## src/rtl/fc_obuf.sv

```systemverilog
// fc_obuf -- output buffer of a fully-connected layer tile.
//
// Takes one crossbar partial-sum vector per input bit plane (LSB plane first)
// and shift-accumulates them into full-precision dot products. Each result is
// requantized to DATA_SIZE bits. The results leave over NUM_CHANNELS parallel
// channels as write-enable pulses into the next layer's input-buffer FIFOs.
// Elements drain highest index first, so element k lands at downstream FIFO
// index k.
//
// Optional feature macro: FC_OBUF_SAT_EN
//   defined   : a requantized value above 2^DATA_SIZE-1 saturates to all ones
//   undefined : plain truncation to the low DATA_SIZE bits
//
// Ports
//   clk      in   rising-edge clock
//   rst_n    in   asynchronous active-low reset
//   i_start  in   begin a pass (honoured in IDLE only)
//   i_valid  in   i_psum holds one bit plane (used in ACCUM only)
//   i_psum   in   [NUM_CHANNELS][FIFO_LENGTH] unsigned partial sums
//   i_stall  in   downstream cannot take a word this cycle
//   o_we     out  downstream FIFO write enable (registered)
//   o_data   out  [NUM_CHANNELS] one element per channel (registered, held)
//   o_busy   out  state is not IDLE
//   o_done   out  one-cycle pulse, pass complete (registered)
//   o_state  out  FSM state for debug: 0 IDLE, 1 ACCUM, 2 DRAIN, 3 DONE
//
// Handshake: there is no back-pressure on the input side. A plane is consumed
// on every rising edge where the FSM is in ACCUM and i_valid is high. On the
// output side a word is emitted on every rising edge where the FSM is in DRAIN
// and i_stall is low. The word is visible with o_we=1 in the following cycle.
module fc_obuf #(
  parameter int DATA_SIZE    = 8,
  parameter int XBAR_SIZE    = 128,
  parameter int NUM_CHANNELS = 2,
  parameter int FIFO_LENGTH  = 4,
  parameter int PSUM_WIDTH   = DATA_SIZE + $clog2(XBAR_SIZE),
  parameter int ACC_WIDTH    = 2 * DATA_SIZE + $clog2(XBAR_SIZE),
  parameter int OUT_SHIFT    = DATA_SIZE + $clog2(XBAR_SIZE)
) (
  input  logic                                                  clk,
  input  logic                                                  rst_n,
  input  logic                                                  i_start,
  input  logic                                                  i_valid,
  input  logic [NUM_CHANNELS-1:0][FIFO_LENGTH-1:0][PSUM_WIDTH-1:0] i_psum,
  input  logic                                                  i_stall,
  output logic                                                  o_we,
  output logic [NUM_CHANNELS-1:0][DATA_SIZE-1:0]                o_data,
  output logic                                                  o_busy,
  output logic                                                  o_done,
  output logic [1:0]                                            o_state
);

  localparam int BIT_W  = (DATA_SIZE > 1) ? $clog2(DATA_SIZE) : 1;
  localparam int ELEM_W = (FIFO_LENGTH > 1) ? $clog2(FIFO_LENGTH) : 1;

  typedef enum logic [1:0] {
    IDLE  = 2'd0,
    ACCUM = 2'd1,
    DRAIN = 2'd2,
    DONE  = 2'd3
  } state_t;

  state_t state, state_n;

  logic [BIT_W-1:0]  bit_cnt;
  logic [ELEM_W-1:0] elem_cnt;
  logic [NUM_CHANNELS-1:0][FIFO_LENGTH-1:0][ACC_WIDTH-1:0] acc;

  logic clr;
  logic acc_en;
  logic last_plane;
  logic emit;
  logic last_elem;

  // Requantize one accumulator to DATA_SIZE bits.
  function automatic logic [DATA_SIZE-1:0] quant(input logic [ACC_WIDTH-1:0] a);
    logic [DATA_SIZE-1:0] q_low;
    q_low = DATA_SIZE'(a >> OUT_SHIFT);
`ifdef FC_OBUF_SAT_EN
    // Any bit set above the DATA_SIZE window after the shift means overflow.
    if ((a >> (OUT_SHIFT + DATA_SIZE)) != '0) begin
      q_low = '1;
    end
`endif
    return q_low;
  endfunction

  // State register
  always_ff @(posedge clk or negedge rst_n) begin
    if (!rst_n) begin
      state <= IDLE;
    end else begin
      state <= state_n;
    end
  end

  // Next-state and control decode
  always_comb begin
    state_n    = state;
    clr        = 1'b0;
    acc_en     = 1'b0;
    last_plane = (bit_cnt == BIT_W'(DATA_SIZE - 1));
    emit       = 1'b0;
    last_elem  = (elem_cnt == '0);
    case (state)
      IDLE: begin
        if (i_start) begin
          clr     = 1'b1;
          state_n = ACCUM;
        end
      end
      ACCUM: begin
        if (i_valid) begin
          acc_en = 1'b1;
          if (last_plane) state_n = DRAIN;
        end
      end
      DRAIN: begin
        if (!i_stall) begin
          emit = 1'b1;
          if (last_elem) state_n = DONE;
        end
      end
      DONE: begin
        // The state stays in DONE until o_done has been shown for one cycle.
        // This keeps o_busy high while o_done is high.
        if (o_done) state_n = IDLE;
      end
      default: state_n = IDLE;
    endcase
  end

  // Datapath and registered outputs
  always_ff @(posedge clk or negedge rst_n) begin
    if (!rst_n) begin
      bit_cnt  <= '0;
      elem_cnt <= '0;
      acc      <= '0;
      o_we     <= 1'b0;
      o_data   <= '0;
      o_done   <= 1'b0;
    end else begin
      o_we   <= emit;
      o_done <= (state == DONE) && !o_done;

      if (clr) begin
        acc     <= '0;
        bit_cnt <= '0;
      end

      if (acc_en) begin
        for (int c = 0; c < NUM_CHANNELS; c++) begin
          for (int e = 0; e < FIFO_LENGTH; e++) begin
            acc[c][e] <= acc[c][e] + (ACC_WIDTH'(i_psum[c][e]) << bit_cnt);
          end
        end
        if (last_plane) begin
          bit_cnt  <= '0;
          elem_cnt <= ELEM_W'(FIFO_LENGTH - 1);
        end else begin
          bit_cnt <= bit_cnt + 1'b1;
        end
      end

      if (emit) begin
        for (int c = 0; c < NUM_CHANNELS; c++) begin
          o_data[c] <= quant(acc[c][elem_cnt]);
        end
        if (!last_elem) elem_cnt <= elem_cnt - 1'b1;
      end
    end
  end

  assign o_busy  = (state != IDLE);
  assign o_state = state;

endmodule

```

## config.mk

```make
export PLATFORM = asap7
export DESIGN_NAME = fc_obuf
export DESIGN_NICKNAME = d
export VERILOG_FILES = /design/src/rtl/fc_obuf.sv
export SDC_FILE = /design/constraint.sdc
export NUM_CORES = 1
export LEC_CHECK = 0
export BUFFER_PORTS_ARGS = -buffer_cell BUFx2_ASAP7_75t_R
export CORE_MARGIN = 1
export CORE_UTILIZATION = 30
export CORNER = BC
export CTS_CLUSTER_SIZE = 25
export DETAILED_ROUTE_END_ITERATION = 6
export PLACE_DENSITY = 0.53
export REMOVE_ABC_BUFFERS = 1
export SYNTH_ARGS = -nofsm -noshare
export SYNTH_HDL_FRONTEND = slang
export SYNTH_SLANG_ARGS = --single-unit
```

## constraint.sdc

```tcl
# times in ps, capacitances in fF
create_clock -name clk -period 790 [get_ports clk]
set_clock_uncertainty 5 [all_clocks]
set_input_delay 158 -clock clk [delete_from_list [all_inputs] [get_ports clk]]
set_output_delay 158 -clock clk [all_outputs]
set_load 5 [all_outputs]
```

## asap7_excerpts/config.mk

```make
# From asap7/config.mk (excerpt)
# The design's config.mk overrides what is set with ?=.
export DONT_USE_CELLS          = *x1p*_ASAP7* *xp*_ASAP7*
export DONT_USE_CELLS          += SDF* ICG*
export IO_PLACER_H             ?= M4
export IO_PLACER_V             ?= M5
export PLACE_DENSITY ?= 0.60
export MIN_ROUTING_LAYER       ?= M2
export MIN_CLK_ROUTING_LAYER   ?= M4
export MAX_ROUTING_LAYER       ?= M7
```

## asap7_excerpts/tech.lef

```lef
# From asap7/lef/asap7_tech_1x_201209.lef (excerpt)
LAYER M1
  TYPE ROUTING ;
  DIRECTION VERTICAL ;
  PITCH 0.036 ;
  WIDTH 0.018 ;
END M1
LAYER M2
  TYPE ROUTING ;
  DIRECTION HORIZONTAL ;
  WIDTH 0.018 ;
  PITCH 0.045 0.036 ;
END M2
LAYER M3
  TYPE ROUTING ;
  DIRECTION VERTICAL ;
  PITCH 0.036 ;
  WIDTH 0.018 ;
END M3
LAYER M4
  TYPE ROUTING ;
  DIRECTION HORIZONTAL ;
  PITCH 0.048 ;
  WIDTH 0.024 ;
END M4
LAYER M5
  TYPE ROUTING ;
  DIRECTION VERTICAL ;
  PITCH 0.048 ;
  WIDTH 0.024 ;
END M5
LAYER M6
  TYPE ROUTING ;
  DIRECTION HORIZONTAL ;
  PITCH 0.064 ;
  WIDTH 0.032 ;
END M6
LAYER M7
  TYPE ROUTING ;
  DIRECTION VERTICAL ;
  PITCH 0.064 ;
  WIDTH 0.032 ;
  TYPE ROUTING ;
  DIRECTION VERTICAL ;
END M7
# From asap7/lef/asap7sc7p5t_28_R_1x_220121a.lef (excerpt)
SITE asap7sc7p5t
  CLASS CORE ;
  SIZE 0.054 BY 0.270 ;
END asap7sc7p5t
```

## asap7_excerpts/setRC.tcl

```tcl
# From asap7/setRC.tcl (excerpt)
# kohm/um and fF/um, for estimates until the routed wires are extracted.
set_layer_rc -layer M2 -resistance 4.62311E-02 -capacitance 1.84542E-01
set_layer_rc -layer M3 -resistance 3.63251E-02 -capacitance 1.53955E-01
set_layer_rc -layer M4 -resistance 2.03083E-02 -capacitance 1.89434E-01
set_layer_rc -layer M5 -resistance 1.93005E-02 -capacitance 1.71593E-01
set_layer_rc -layer M6 -resistance 1.18619E-02 -capacitance 1.76146E-01
set_layer_rc -layer M7 -resistance 1.25311E-02 -capacitance 1.47030E-01
set_wire_rc -signal -resistance 3.23151E-02 -capacitance 1.73323E-01
set_wire_rc -clock -resistance 5.13971E-02 -capacitance 1.44549E-01
```

## asap7_excerpts/cells.lib

```liberty
/* Parts of the Liberty data used for synthesis and timing (excerpt, values as in the source).
   Cells: for some kinds of gate, the type with the most total area after synthesis of run 1. Some
   cells of the worst setup path after synthesis of run 1 are included. Delay tables are given for
   some arcs of that path. Where several tables fit an arc's edges, the slowest sets its delay;
   tables that set no delay on this path are left out. All files have the units and conditions of
   the first. Other cells, attributes and tables are omitted. */
/* asap7/lib/NLDM/asap7sc7p5t_AO_RVT_FF_nldm_211120.lib.gz */
library (asap7sc7p5t_AO_RVT_FF_nldm_211120) {
  delay_model : table_lookup;
  capacitive_load_unit (1,ff);
  leakage_power_unit : "1pW";
  time_unit : "1ps";
  voltage_unit : "1V";
  nom_temperature : 0;
  nom_voltage : 0.77;
  operating_conditions (PVT_0P77V_0C) {
    process : 1;
    temperature : 0;
    voltage : 0.77;
  }
  lu_table_template (delay_template_7x7_x1) {
    variable_1 : input_net_transition;
    variable_2 : total_output_net_capacitance;
  }
  cell (AO21x1_ASAP7_75t_R) {
    area : 0.08748;
    pin (Y) {
      direction : output;
      function : "(A1 * A2) + (B)";
      timing () {
        related_pin : "B";
        timing_sense : positive_unate;
        timing_type : combinational;
        when : "(!A1 * A2)";
        cell_rise (delay_template_7x7_x1) {
          index_1 ("5, 10, 20, 40, 80, 160, 320");
          index_2 ("0.72, 1.44, 2.88, 5.76, 11.52, 23.04, 46.08");
          values ( \
            "10.343, 12.4777, 16.3956, 24.0208, 39.1377, 69.298, 129.574", \
            "11.8318, 13.9384, 17.8686, 25.4949, 40.6422, 70.8095, 131.094", \
            "13.9533, 16.1035, 20.0729, 27.7224, 42.8609, 73.0289, 133.312", \
            "16.7949, 18.9545, 22.9151, 30.5959, 45.7958, 75.9679, 136.258", \
            "20.3276, 22.5761, 26.5879, 34.2678, 49.4493, 79.7124, 140.036", \
            "24.4726, 26.9243, 31.0385, 38.7229, 53.9251, 84.197, 144.622", \
            "28.6874, 31.5124, 35.9731, 43.7917, 58.9716, 89.3005, 149.705" \
          );
        }
      }
    }
    pin (A1) {
      direction : input;
      capacitance : 0.620008;
    }
    pin (A2) {
      direction : input;
      capacitance : 0.634173;
    }
    pin (B) {
      direction : input;
      capacitance : 0.634463;
    }
  }
}
/* asap7/lib/NLDM/asap7sc7p5t_OA_RVT_FF_nldm_211120.lib.gz */
library (asap7sc7p5t_OA_RVT_FF_nldm_211120) {
  cell (OA211x2_ASAP7_75t_R) {
    area : 0.11664;
    leakage_power () {
      value : 109.87;
    }
    pin (Y) {
      direction : output;
      function : "(A1 * B * C) + (A2 * B * C)";
    }
    pin (A1) {
      direction : input;
      capacitance : 0.541166;
    }
    pin (A2) {
      direction : input;
      capacitance : 0.570419;
    }
    pin (B) {
      direction : input;
      capacitance : 0.437017;
    }
    pin (C) {
      direction : input;
      capacitance : 0.447261;
    }
  }
}
/* asap7/lib/NLDM/asap7sc7p5t_SIMPLE_RVT_FF_nldm_211120.lib.gz */
library (asap7sc7p5t_SIMPLE_RVT_FF_nldm_250407) {
  lu_table_template (delay_template_7x7) {
    variable_1 : input_net_transition;
    variable_2 : total_output_net_capacitance;
  }
  cell (FAx1_ASAP7_75t_R) {
    area : 0.20412;
    pin (CON) {
      direction : output;
      function : "(!A * !B) + (!A * !CI) + (!B * !CI)";
      timing () {
        related_pin : "CI";
        timing_sense : negative_unate;
        timing_type : combinational;
        when : "(A * !B)";
        cell_fall (delay_template_7x7) {
          index_1 ("5, 10, 20, 40, 80, 160, 320");
          index_2 ("0.72, 1.44, 2.88, 5.76, 11.52, 23.04, 46.08");
          values ( \
            "10.9892, 14.0294, 19.9788, 31.7355, 55.1373, 101.879, 195.346", \
            "12.4386, 15.5025, 21.48, 33.2613, 56.6808, 103.44, 196.913", \
            "15.3452, 18.5059, 24.4997, 36.3204, 59.7828, 106.553, 200.036", \
            "19.2568, 23.4233, 30.4684, 42.4802, 65.9482, 112.765, 206.252", \
            "24.2047, 29.6151, 38.8998, 53.9053, 78.3794, 125.249, 218.742", \
            "30.1801, 37.2975, 49.3791, 69.267, 100.411, 150.234, 243.798", \
            "37.2115, 46.3424, 62.2412, 88.3059, 129.615, 193.806, 293.949" \
          );
        }
      }
    }
    pin (SN) {
      direction : output;
      function : "(A * B * !CI) + (A * !B * CI) + (!A * B * CI) + (!A * !B * !CI)";
    }
    pin (A) {
      direction : input;
      capacitance : 2.04328;
    }
    pin (B) {
      direction : input;
      capacitance : 2.24198;
    }
    pin (CI) {
      direction : input;
      capacitance : 1.65129;
    }
  }
  cell (OR3x1_ASAP7_75t_R) {
    area : 0.08748;
    cell_leakage_power : 72.8067;
    leakage_power () {
      value : 72.8067;
    }
    pin (Y) {
      direction : output;
      function : "(A) + (B) + (C)";
    }
    pin (A) {
      direction : input;
      capacitance : 0.653695;
    }
    pin (B) {
      direction : input;
      capacitance : 0.613187;
    }
    pin (C) {
      direction : input;
      capacitance : 0.646268;
    }
  }
  cell (XNOR2x2_ASAP7_75t_R) {
    area : 0.16038;
    cell_leakage_power : 154.365;
    leakage_power () {
      value : 154.365;
    }
    pin (Y) {
      direction : output;
      function : "(A * B) + (!A * !B)";
    }
    pin (A) {
      direction : input;
      capacitance : 1.08224;
    }
    pin (B) {
      direction : input;
      capacitance : 1.01434;
    }
  }
}
/* asap7/lib/NLDM/asap7sc7p5t_SEQ_RVT_FF_nldm_220123.lib */
library (asap7sc7p5t_SEQ_RVT_FF_nldm_220123) {
  lu_table_template (delay_template_7x7) {
    variable_1 : input_net_transition;
    variable_2 : total_output_net_capacitance;
  }
  cell (DFFASRHQNx1_ASAP7_75t_R) {
    area : 0.37908;
    leakage_power () {
      value : 190.671;
    }
    pin (QN) {
      direction : output;
      function : "IQN";
      timing () {
        related_pin : "CLK";
        timing_sense : non_unate;
        timing_type : rising_edge;
        cell_rise (delay_template_7x7) {
          index_1 ("5, 10, 20, 40, 80, 160, 320");
          index_2 ("0.72, 1.44, 2.88, 5.76, 11.52, 23.04, 46.08");
          values ( \
            "36.9439, 40.4758, 46.3054, 55.9834, 72.4464, 103.23, 163.707", \
            "38.459, 42.001, 47.8334, 57.5094, 74.0094, 104.727, 165.441", \
            "41.1668, 44.7092, 50.5411, 60.2201, 76.7139, 107.432, 168.159", \
            "45.1073, 48.6359, 54.4694, 64.1477, 80.6348, 111.372, 172.001", \
            "50.24, 53.786, 59.6159, 69.2883, 85.7843, 116.456, 177.253", \
            "56.9003, 60.432, 66.263, 75.9417, 92.3965, 123.158, 183.723", \
            "64.9872, 68.507, 74.3301, 83.9773, 100.474, 131.281, 191.669" \
          );
        }
      }
    }
    pin (CLK) {
      direction : input;
      capacitance : 0.503152;
    }
    pin (D) {
      direction : input;
      capacitance : 0.623429;
    }
    pin (RESETN) {
      direction : input;
      capacitance : 0.802909;
    }
    pin (SETN) {
      direction : input;
      capacitance : 1.16446;
    }
    ff (IQN,IQNN) {
      clear : "!SETN";
      clocked_on : "CLK";
      next_state : "!D";
      preset : "!RESETN";
    }
  }
}
```

### Use of the excerpt's cells after synthesis of run 1

Cells by type:

| library cell | count | area of all instances (um^2) |
|---|---|---|
| DFFASRHQNx1 | 209 | 79.228 |
| XNOR2x2 | 199 | 31.916 |
| OA211x2 | 243 | 28.344 |
| OR3x1 | 274 | 23.970 |
| AO21x1 | 235 | 20.558 |
| FAx1 | 8 | 1.633 |
| types not in the excerpt (42) | 2,029 | 203.872 |
| total | 3,197 | 389.519 |

### Cell delays on the worst setup path before layout of run 1

Ideal clock, no wire load.

| launch | value |
|---|---|
| kind | register -> register |
| clock arrival at the launching flip-flop | 0.0 ps |

Arcs:

| library cell | pins | transitions | slew at the input (ps) | fanout | load (fF) | arc delay (ps) |
|---|---|---|---|---|---|---|
| DFFASRHQNx1 | CLK->QN | rise->rise | 0.0 | 1 | 0.69 | 35.3 |
| BUFx3 | A->Y | rise->rise | 13.3 | 10 | 7.09 | 19.8 |
| BUFx2 | A->Y | rise->rise | 17.3 | 10 | 6.46 | 23.7 |
| BUFx2 | A->Y | rise->rise | 22.1 | 10 | 8.82 | 28.0 |
| BUFx2 | A->Y | rise->rise | 29.1 | 10 | 7.05 | 27.0 |
| BUFx2 | A->Y | rise->rise | 24.1 | 10 | 6.46 | 25.2 |
| BUFx2 | A->Y | rise->rise | 22.3 | 10 | 6.11 | 24.4 |
| BUFx2 | A->Y | rise->rise | 21.2 | 10 | 7.04 | 25.4 |
| AND3x1 | A->Y | rise->rise | 23.9 | 1 | 1.65 | 23.8 |
| FAx1 | CI->CON | rise->fall | 14.7 | 3 | 2.28 | 20.4 |
| OR2x2 | B->Y | fall->fall | 32.2 | 1 | 0.65 | 22.2 |
| OA33x2 | B3->Y | fall->fall | 6.8 | 1 | 0.55 | 23.4 |
| OA31x2 | B1->Y | fall->fall | 9.6 | 2 | 1.43 | 20.5 |
| OA211x2 | B->Y | fall->fall | 9.6 | 2 | 1.55 | 27.3 |
| OA31x2 | A1->Y | fall->fall | 11.5 | 3 | 2.95 | 21.0 |
| OA21x2 | A1->Y | fall->fall | 13.5 | 4 | 3.16 | 21.7 |
| OA21x2 | A2->Y | fall->fall | 12.4 | 1 | 1.08 | 18.4 |
| XOR2x2 | B->Y | fall->rise | 7.2 | 2 | 1.72 | 25.0 |
| AND3x1 | C->Y | rise->rise | 9.9 | 1 | 0.63 | 17.4 |
| AO21x1 | B->Y | rise->rise | 8.9 | 1 | 0.62 | 11.2 |

| at the end point | value |
|---|---|
| data arrival time | 461.2 ps |
| required time | 770.3 ps |
| setup slack | 309.0 ps |

==> results of run 1 <==
flip-flops by register name, summed over array words and instances, names as in the netlist:
name / count
acc: 184
o_data: 16
bit_cnt: 3
elem_cnt: 2
o_state: 2
o_done: 1
o_we: 1
report_power, final:
part | internal [mW] | total (mW) | switching [mW]
Sequential | 0.676 | 0.948 | 0.272
Combinational | 3.02 | 5.67 | 2.65
Clock | 0.222 | 0.400 | 0.178
Total | 3.92 | 7.02 | 3.10
synth_stat cells (all sizes together), types with 44 or more instances:
master	n	share of area, %
AND2	140	3.1
AND3	124	2.8
AO21	235	5.3
BUF	188	3.8
DFFASRHQN	209	20
INV	291	3.3
MAJ	142	4.8
NAND2	244	5.5
OA21	207	5.4
OA211	243	7.3
OAI21	116	3.5
OAI22	44	1.6
OR2	123	2.8
OR3	274	6.2
XNOR2	201	8.3
XOR2	77	3.2
critical path, cell delays in order (launching register included):
cell         delay [ps]
DFFASRHQNx1          60
BUFx24               32
BUFx24               37
AND2x2               68
AO22x1               43
OAI21x1              21
XNOR2x2              34
OR4x1                31
AO21x1               20
AO21x1               21
AND2x2               19
OR5x1                38
NAND3x1              16
AO32x1               19
how the worst max path moves through the flow:
stage | cells past startpoint | to
2_1_floorplan | 5 | acc[20]
3_3_place_gp | 13 | acc[132]
5_1_grt | 13 | acc[182]
4_1_cts | 16 | acc[112]
6_report | 13 | acc[182]
3_5_place_dp | 13 | acc[132]
metal layers:
metal | share of wire (%) | GRT usage [%] | up-vias
M1 | - | - | 11600
M2 | 44 | 20.8 | 18000
M3 | 49 | 17.0 | 1208
M4 | 5.5 | 1.26 | 130
M5 | 2.0 | 1.10 | 0
M6 | 0 | 0 | 0
M7 | 0 | 0 | -
kinds of logic (layout without fill, tap and decap cells):
group,after synthesis,after routing
adder cells (fa/ha/maj),150,150
other,1,209
AO/OA/AOI/OAI,1047,1047
buffers and inverters,479,491
flip-flops,209,209
XOR/XNOR,278,278
AND/OR/NAND/NOR,1033,1033
cell type report:
| cell class | count | area [µm²] | area share, % |
|---|---|---|---|
| Clock buffer | 23 | 6.14 | 1.48 |
| Clock inverter | 5 | 0.700 | 0.169 |
| Inverter | 291 | 12.8 | 3.09 |
| Multi-Input combinational cell | 2508 | 283 | 68.2 |
| Sequential cell | 209 | 79.2 | 19.1 |
| Tap cell | 333 | 9.71 | 2.34 |
| Tie cell | 209 | 9.14 | 2.21 |
| Timing Repair Buffer | 172 | 14.1 | 3.39 |
through the flow:
step | hold slack (ps) | setup WS [ps]
5_1_grt | 35.5 | 190
2_1_floorplan | 32.6 | -848
3_3_place_gp | 33.7 | 270
3_5_place_dp | 33.7 | 268
4_1_cts | 34.2 | 259
6_report | 34.0 | 191
==> flow_metrics.env, run 1 <==
export IMPL_status="finished, final reports clean"
export IMPL_synth_comb_area_leader="compound AO/OA/AOI/OAI gates"
export IMPL_synth_xor_area_share_pct=11.5
export IMPL_synthSimpleGateAreaFrac_pct=24.3
export IMPL_cp_max_fo=166
export IMPL_final_common_cell="INVx1"
export IMPL_r2r_cells=13
export IMPL_ctsResizeCount=0
export IMPL_timing_rr_start="bit_cnt[1]"
export IMPL_vias=31000
export IMPL_place_hpwl_um=7440
export IMPL_die_w_um=38.0
export IMPL_io_pins=146
export IMPL_rows=133
export IMPL_syn_area_per_cell_um2=0.122
export IMPL_setup_viol=0
export IMPL_hold_buffers=0
export IMPL_gr_total_overflow=0
export IMPL_routedWlPerCell_um=2.77
export IMPL_syn_inst=3197
export IMPL_drv_cap=0
export IMPL_synthAdderAreaFrac_pct=5.20
export IMPL_dieHeight_um=38.0
export IMPL_initial_core_util_pct=30.2
export IMPL_ant_nets=0
export IMPL_dr_wl_m3_um=5040
export IMPL_fillers=6340
export IMPL_holdCritPathClass="reg -> reg"
export IMPL_clockBufferDepth=3
export IMPL_post_route_cells_drive_above_1_share_pct=41.7
export IMPL_seq_area_frac_synth_pct=20.3
export IMPL_finalHoldViolCount=0
export IMPL_final_nets=3541
export IMPL_grt_usage_pct=8.30
export IMPL_ys_flop_type="DFFASRHQNx1"
export IMPL_coreArea_um2=1290
export IMPL_start_kind="flip-flop"
export IMPL_wl_m2_um=4550
export IMPL_syn_cell_area_um2=390
export IMPL_initialDrtViolationCount=628
export IMPL_dieArea_um2=1450
export IMPL_ys_types=48
export IMPL_postCtsSetupBuffers=0
export IMPL_powerDensity_nw_per_um2=16900
export IMPL_place_congestion=0.567
export IMPL_fmax_ghz=1.67
export IMPL_antenna_cells=0
export IMPL_worst_slew_pin_slew_ps=269
export IMPL_whs_path_depth=1
export IMPL_final_max_slew_viol_count=0
export IMPL_ir_drop_v=0.00358
export IMPL_drcViolationCount=0
export IMPL_ys_warn_count=1
export IMPL_firstDrtPassIters=4
export IMPL_area_growth_pct=6.43
export IMPL_cts_tree="built"
export IMPL_leakagePower_nw=257
export IMPL_clock_root_buffer="BUFx8"
export IMPL_hp_start="acc[24]"
export IMPL_place_inst=3721
export IMPL_ys_seq_elements=209
export IMPL_cts_reportedPaths_clkPinSlew_ps=13
export IMPL_cts_sinks=209
export IMPL_fin_crit_sh_pct=75.8
export IMPL_layout_min_cycle_time_ps=599
export IMPL_rsz0062_at_grt="no"
export IMPL_m4_length_um=576
export IMPL_crit_type="reg -> reg"
export IMPL_cp_required_ps=837
export IMPL_port_buffers=145
export IMPL_fin_util_pct=32.1
export IMPL_cts_buffers=17
export IMPL_slew_headroom_pct=16.1
export IMPL_postPlaceCellArea_um2=407
export IMPL_cp_arrival_ps=646
export IMPL_ys_async_sr_fraction_pct=100
export IMPL_power_mw=7.02
export IMPL_synth_compound_area_share_pct=31.6
export IMPL_finalNonFillerCells=3750
export IMPL_clock_latency_ps=71
export IMPL_setup_tns_ps=0
export IMPL_reg2reg_setup_slack_ps=191
export IMPL_htreeDepth=1
export IMPL_crit_start="bit_cnt[1]"
export IMPL_final_cell_mix="INVx1, OR3x1, NAND2x1, OA211x2, AO21x1"
export IMPL_grt_pass1_vias=27100
export IMPL_grt_first_pass_wirelength_um=15300
export IMPL_final_area_um2=415
export IMPL_drt_wl_total_um=10400
export IMPL_endpoint_kind="flip-flop"
export IMPL_grt_max_degree=258
export IMPL_hold_path_end="acc[24]"
export IMPL_vias_per_cell=8.25
export IMPL_timing_rr_end="acc[182]"
Power figures use the tool's default switching activity.
==> run 2: changes to the inputs <==
PLACE_DENSITY = 0.55   (was 0.53)
clock period = 540 ps   (was 790 ps; I/O delays follow)
==> run 2 against run 1 <==
Net effect:
- sequential power grew 46%
- critical path depth grew 1
- sequential share of layout area shrank 0.12 points
- setup slack lost 120 ps
- first-iteration DRC count grew 4.8%
- fmax grew 27%
- die area is the same
- utilization grew 0.21 points
- flip-flop and latch count is the same
- clock power grew 39%
- worst hold slack is essentially flat
- highest routed layer unchanged
==> flow_metrics.env, run 2 (synthesis results as in run 1) <==
export IMPL_place_congestion=0.571
export IMPL_switching_share_pct=44.4
export IMPL_grt_usage_pct=8.17
export IMPL_gr_total_overflow=0
export IMPL_p_sw_mw=4.54
export IMPL_powerDensity_nw_per_um2=24500
export IMPL_cpPeakStageDelay_ps=65
export IMPL_ant_nets=0
export IMPL_largest_register_ffs=184
export IMPL_pwr_share_seq_pct=13.5
export IMPL_dieHeight_um=38.0
export IMPL_finalNonFillerCells=3781
export IMPL_cts_reportedPaths_clkPinSlew_ps=13
export IMPL_drt_wl_total_um=10200
export IMPL_cts_tree="built"
export IMPL_htreeDepth=1
export IMPL_grt_max_degree=92
export IMPL_ctsResizeCount=0
export IMPL_p_clk_share_pct=5.5
export IMPL_cp_required_ps=584
export IMPL_io_pins=146
export IMPL_p_int_mw=5.69
export IMPL_cts_sinks=209
export IMPL_start_kind="flip-flop"
export IMPL_antenna_cells=0
export IMPL_cp_num_buf_inv=2
export IMPL_pwr_share_comb_pct=81.0
export IMPL_vias_per_cell=8.19
export IMPL_holdCritPathClass="reg -> reg"
export IMPL_grt_pass1_vias=27100
export IMPL_timing_rr_start="bit_cnt[1]"
export IMPL_clockBufferDepth=3
export IMPL_timing_rr_end="acc[132]"
export IMPL_final_nets=3572
export IMPL_die_w_um=38.0
export IMPL_rsz0062_at_grt="no"
export IMPL_area_growth_pct=7.11
export IMPL_firstDrtPassIters=4
export IMPL_finalHoldViolCount=0
export IMPL_clock_root_buffer="BUFx8"
export IMPL_dieArea_um2=1450
export IMPL_path_common_cell="OA211x2"
export IMPL_clock_latency_ps=69
export IMPL_crit_type="reg -> reg"
export IMPL_routedWlPerCell_um=2.70
export IMPL_ir_drop_v=0.00536
export IMPL_slew_headroom_pct=26.2
export IMPL_place_hpwl_um=7600
export IMPL_cp_max_fo=65
export IMPL_post_route_cells_drive_above_1_share_pct=42.2
export IMPL_cts_buffers=16
export IMPL_reg2reg_setup_slack_ps=69
export IMPL_endpoint_kind="flip-flop"
export IMPL_rows=133
export IMPL_whs_path_depth=1
export IMPL_reg_top3="acc (184), o_data (16), bit_cnt (3)"
export IMPL_hold_path_end="acc[162]"
export IMPL_r2r_cells=14
export IMPL_drv_cap=0
export IMPL_fin_util_pct=32.3
export IMPL_layout_min_cycle_time_ps=471
export IMPL_place_inst=3754
export IMPL_power_mw=10.2
export IMPL_final_cell_mix="INVx1, OR3x1, NAND2x1, OA211x2, AO21x1"
export IMPL_holdWs_ps=34.0
export IMPL_setup_viol=0
export IMPL_vias=31000
export IMPL_cp_top_family="compound AO/OA/AOI/OAI gates"
export IMPL_path_cells="BUFx6f > BUFx6f > NAND2x1 > OA211x2 > OR3x1 > AND2x2 > XNOR2x2 > OR5x1 > AO211x2 > OA211x2 > OA211x2 > XOR2x2 > OA211x2 > NOR2x1"
export IMPL_hp_start="acc[162]"
export IMPL_postCtsSetupBuffers=0
export IMPL_initial_core_util_pct=30.2
export IMPL_fin_crit_sh_pct=87.1
export IMPL_coreArea_um2=1290
export IMPL_crit_start="bit_cnt[1]"
export IMPL_port_buffers=145
export IMPL_final_max_slew_viol_count=0
export IMPL_largest_register="acc"
export IMPL_leakagePower_nw=260
export IMPL_fillers=6261
export IMPL_final_common_cell="INVx1"
export IMPL_grt_first_pass_wirelength_um=15200
export IMPL_status="finished, final reports clean"
export IMPL_crit_cells=14
export IMPL_drcViolationCount=0
export IMPL_cp_slowest_cell="DFFASRHQNx1"
export IMPL_initialDrtViolationCount=658
export IMPL_worst_slew_pin_slew_ps=236
export IMPL_fmax_ghz=2.13
export IMPL_hold_buffers=0
export IMPL_setup_tns_ps=0
export IMPL_cp_arrival_ps=514
-- run 2: cell count changes in the layout (fill, tap and decap cells not counted), sizes merged --
| cell | before | now |
|---|---|---|
| BUF | 195 | 226 |
-- run 2: worst reg2reg max path, delay by kind of cell, from the launching register on --
kind / cells / stage delay [ps]
AND/OR/NAND/NOR: 5 / 148
AO/OA/AOI/OAI: 5 / 125
flip-flops: 1 / 65
buffers and inverters: 2 / 60
XOR/XNOR: 2 / 51
-- run 2: layer usage --
metal / part of all wire (%) / routed length [µm] / vias to the layer above / global-route usage [%]
M7: 0 / 0 / - / 0
M6: 0 / 0 / 0 / 0
M5: 1.8 / 186 / 0 / 0.943
M2: 43 / 4360 / 17800 / 20.4
M1: - / - / 11700 / -
M4: 6.8 / 689 / 118 / 1.39
M3: 49 / 4960 / 1324 / 16.8
-- run 2: worst max-delay path by stage --
stage	end	slack [ps]
2_1_floorplan	acc[20]	-1048
3_3_place_gp	acc[112]	83
3_5_place_dp	acc[112]	82
4_1_cts	acc[132]	78
5_1_grt	acc[132]	55
6_report	acc[132]	69
-- run 2: area by class of cell --
cell class	instances	area, µm²	share of cell area, %
multi-input combinational	2508	283	67.8
sequential	209	79.2	19.0
timing repair buffer	204	17.1	4.10
inverter	291	12.8	3.06
tap	333	9.71	2.33
tie	209	9.14	2.19
clock buffer	22	5.80	1.39
clock inverter	5	0.671	0.161
-- run 2: power groups by stage --
stage                     clock network, mW  logic (mW)  registers, mW
after floorplan                           0        8.26           1.51
after global placement                    0        8.23           1.39
after detailed placement                  0        8.26           1.39
after CTS                             0.570        8.27           1.38
after global routing                  0.588        8.61           1.41
final                                 0.558        8.28           1.38
-- run 2: per-stage QoR --
stage	setup slack, ps	area (µm²)
6_report	69.5	417
5_1_grt	54.6	417
4_1_cts	77.7	417
3_5_place_dp	82.2	411
3_3_place_gp	83.2	411
2_1_floorplan	-1048	384
==> run 3: changes to the inputs <==
CORE_UTILIZATION = 43   (was 30)
HOLD_SLACK_MARGIN = 6.0   (was not set)
PLACE_DENSITY = 0.7   (was 0.55)
SKIP_CTS_REPAIR_TIMING = 1   (was not set)
==> run 3 against run 2 <==
Net effect:
- setup slack improved by 6.6 ps
- utilization increased by 14 points
- fmax increased by 1.4%
- register-to-register slack improved by 7 ps
- sequential share of layout area increased by 0.12 points
- first-iteration DRC count increased by 18%
- worst hold slack got worse by 0.070 ps
- critical path depth unchanged
- global-route usage increased by 2.2 points
- sequential power about the same
- cell count decreased by 1.7%
- highest routed layer unchanged
==> flow_metrics.env, run 3 (synthesis results as in run 1) <==
export IMPL_status="finished, final reports clean"
export IMPL_place_inst=3691
export IMPL_grt_usage_pct=10.3
export IMPL_grt_max_degree=92
export IMPL_final_area_um2=415
export IMPL_dieHeight_um=32.1
export IMPL_fmax_ghz=2.16
export IMPL_endpoint_kind="flip-flop"
export IMPL_timing_rr_start="bit_cnt[1]"
export IMPL_largest_register_ffs=184
export IMPL_die_w_um=32.1
export IMPL_reg_top3="acc (184), o_data (16), bit_cnt (3)"
export IMPL_port_buffers=145
export IMPL_start_kind="flip-flop"
export IMPL_cp_slowest_cell="DFFASRHQNx1"
export IMPL_place_hpwl_um=6860
export IMPL_largest_register="acc"
export IMPL_crit_type="reg -> reg"
export IMPL_power_mw=10.2
export IMPL_area_growth_pct=6.42
export IMPL_fin_util_pct=46.1
export IMPL_drcViolationCount=0
export IMPL_finalWorstSetupSlack_ps=76.1
export IMPL_routedWlPerCell_um=2.47
export IMPL_post_route_cells_drive_above_1_share_pct=42.1
export IMPL_grt_first_pass_wirelength_um=14100
export IMPL_gr_total_overflow=0
export IMPL_drv_cap=0
export IMPL_rows=111
export IMPL_pre_cts_ws_ps=84.0
export IMPL_holdWs_ps=33.9
export IMPL_place_congestion=0.595
export IMPL_cp_required_ps=583
export IMPL_grt_pass1_vias=27200
export IMPL_holdCritPathClass="reg -> reg"
export IMPL_path_common_cell="OA211x2"
export IMPL_slew_headroom_pct=29.1
export IMPL_coreArea_um2=900
export IMPL_whs_path_depth=1
export IMPL_worst_slew_pin_slew_ps=227
export IMPL_drt_wl_total_um=9170
export IMPL_fin_crit_sh_pct=85.9
export IMPL_cts_sinks=209
export IMPL_antenna_cells=0
export IMPL_vias=30900
export IMPL_setup_tns_ps=0
export IMPL_ir_drop_v=0.00561
export IMPL_r2r_cells=14
export IMPL_final_common_cell="INVx1"
export IMPL_clockBufferDepth=3
export IMPL_leakagePower_nw=259
export IMPL_initialDrtViolationCount=776
export IMPL_cts_reportedPaths_clkPinSlew_ps=13
export IMPL_io_pins=146
export IMPL_timing_rr_end="acc[21]"
export IMPL_clock_latency_ps=67
export IMPL_final_nets=3564
export IMPL_finalNonFillerCells=3718
export IMPL_htreeDepth=1
export IMPL_finalHoldViolCount=0
export IMPL_final_cell_mix="INVx1, OR3x1, NAND2x1, OA211x2, AO21x1"
export IMPL_reg2reg_setup_slack_ps=76
export IMPL_cts_tree="built"
export IMPL_fillers=4787
export IMPL_initial_core_util_pct=43.3
export IMPL_hp_start="acc[1]"
export IMPL_rsz0062_at_grt="no"
export IMPL_setup_viol=0
export IMPL_cp_max_fo=29
export IMPL_layout_min_cycle_time_ps=464
export IMPL_hold_path_end="acc[1]"
export IMPL_cts_buffers=16
export IMPL_firstDrtPassIters=6
export IMPL_cp_arrival_ps=507
export IMPL_cpPeakStageDelay_ps=80
export IMPL_final_max_slew_viol_count=0
export IMPL_postPlaceCellArea_um2=408
export IMPL_powerDensity_nw_per_um2=24500
export IMPL_ant_nets=0
export IMPL_clock_root_buffer="BUFx8"
export IMPL_path_cells="BUFx3 > BUFx3 > NAND2x1 > OA211x2 > OR3x1 > NAND2x1 > XNOR2x2 > OR4x1 > AO211x2 > AND3x1 > OA211x2 > XOR2x2 > OA211x2 > AOI21x1"
export IMPL_vias_per_cell=8.32
export IMPL_dieArea_um2=1030
## run 3: per-layer routing
layer	GRT usage [%]	vias up	wire (µm)
M2	25.2	17400	3580
M4	1.58	139	836
M7	0	-	0
M3	21.8	1690	4550
M5	1.40	0	193
M6	0	0	0
M1	-	11700	-
## run 3: cell type report
class,instances,area [µm²],share of cell area (%)
Timing Repair Buffer,196,16.0,3.86
Clock buffer,24,5.99,1.45
Inverter,291,12.8,3.08
Sequential cell,209,79.2,19.1
Multi-Input combinational cell,2508,283,68.2
Clock inverter,3,0.481,0.116
Tap cell,278,8.11,1.96
Tie cell,209,9.14,2.21
## run 3: worst max-delay path by stage
stage / from / end / slack, ps / cells after the start
2_1_floorplan: i_valid / acc[20] / -1048 / 5
3_3_place_gp: i_psum[60] / acc[112] / 86 / 16
3_5_place_dp: i_psum[60] / acc[112] / 84 / 16
4_1_cts: bit_cnt[1] / acc[21] / 85 / 14
5_1_grt: bit_cnt[1] / acc[81] / 69 / 14
6_report: bit_cnt[1] / acc[21] / 76 / 14
## run 3: critical path: cells and delay by family, from the launching register on
family / cells / cell delay [ps]
buffers and inverters: 2 / 75
xor gates and xnor gates: 2 / 52
DFF: 1 / 80
and+or+nand+nor: 5 / 107
AOI/OAI and AO/OA: 5 / 105
## run 3: power by group
| group | leakage [nW] | switching [mW] | internal (mW) |
|---|---|---|---|
| sequential | 23.6 | 0.386 | 0.987 |
| combinational | 229 | 3.87 | 4.37 |
| clock | 6.09 | 0.241 | 0.309 |
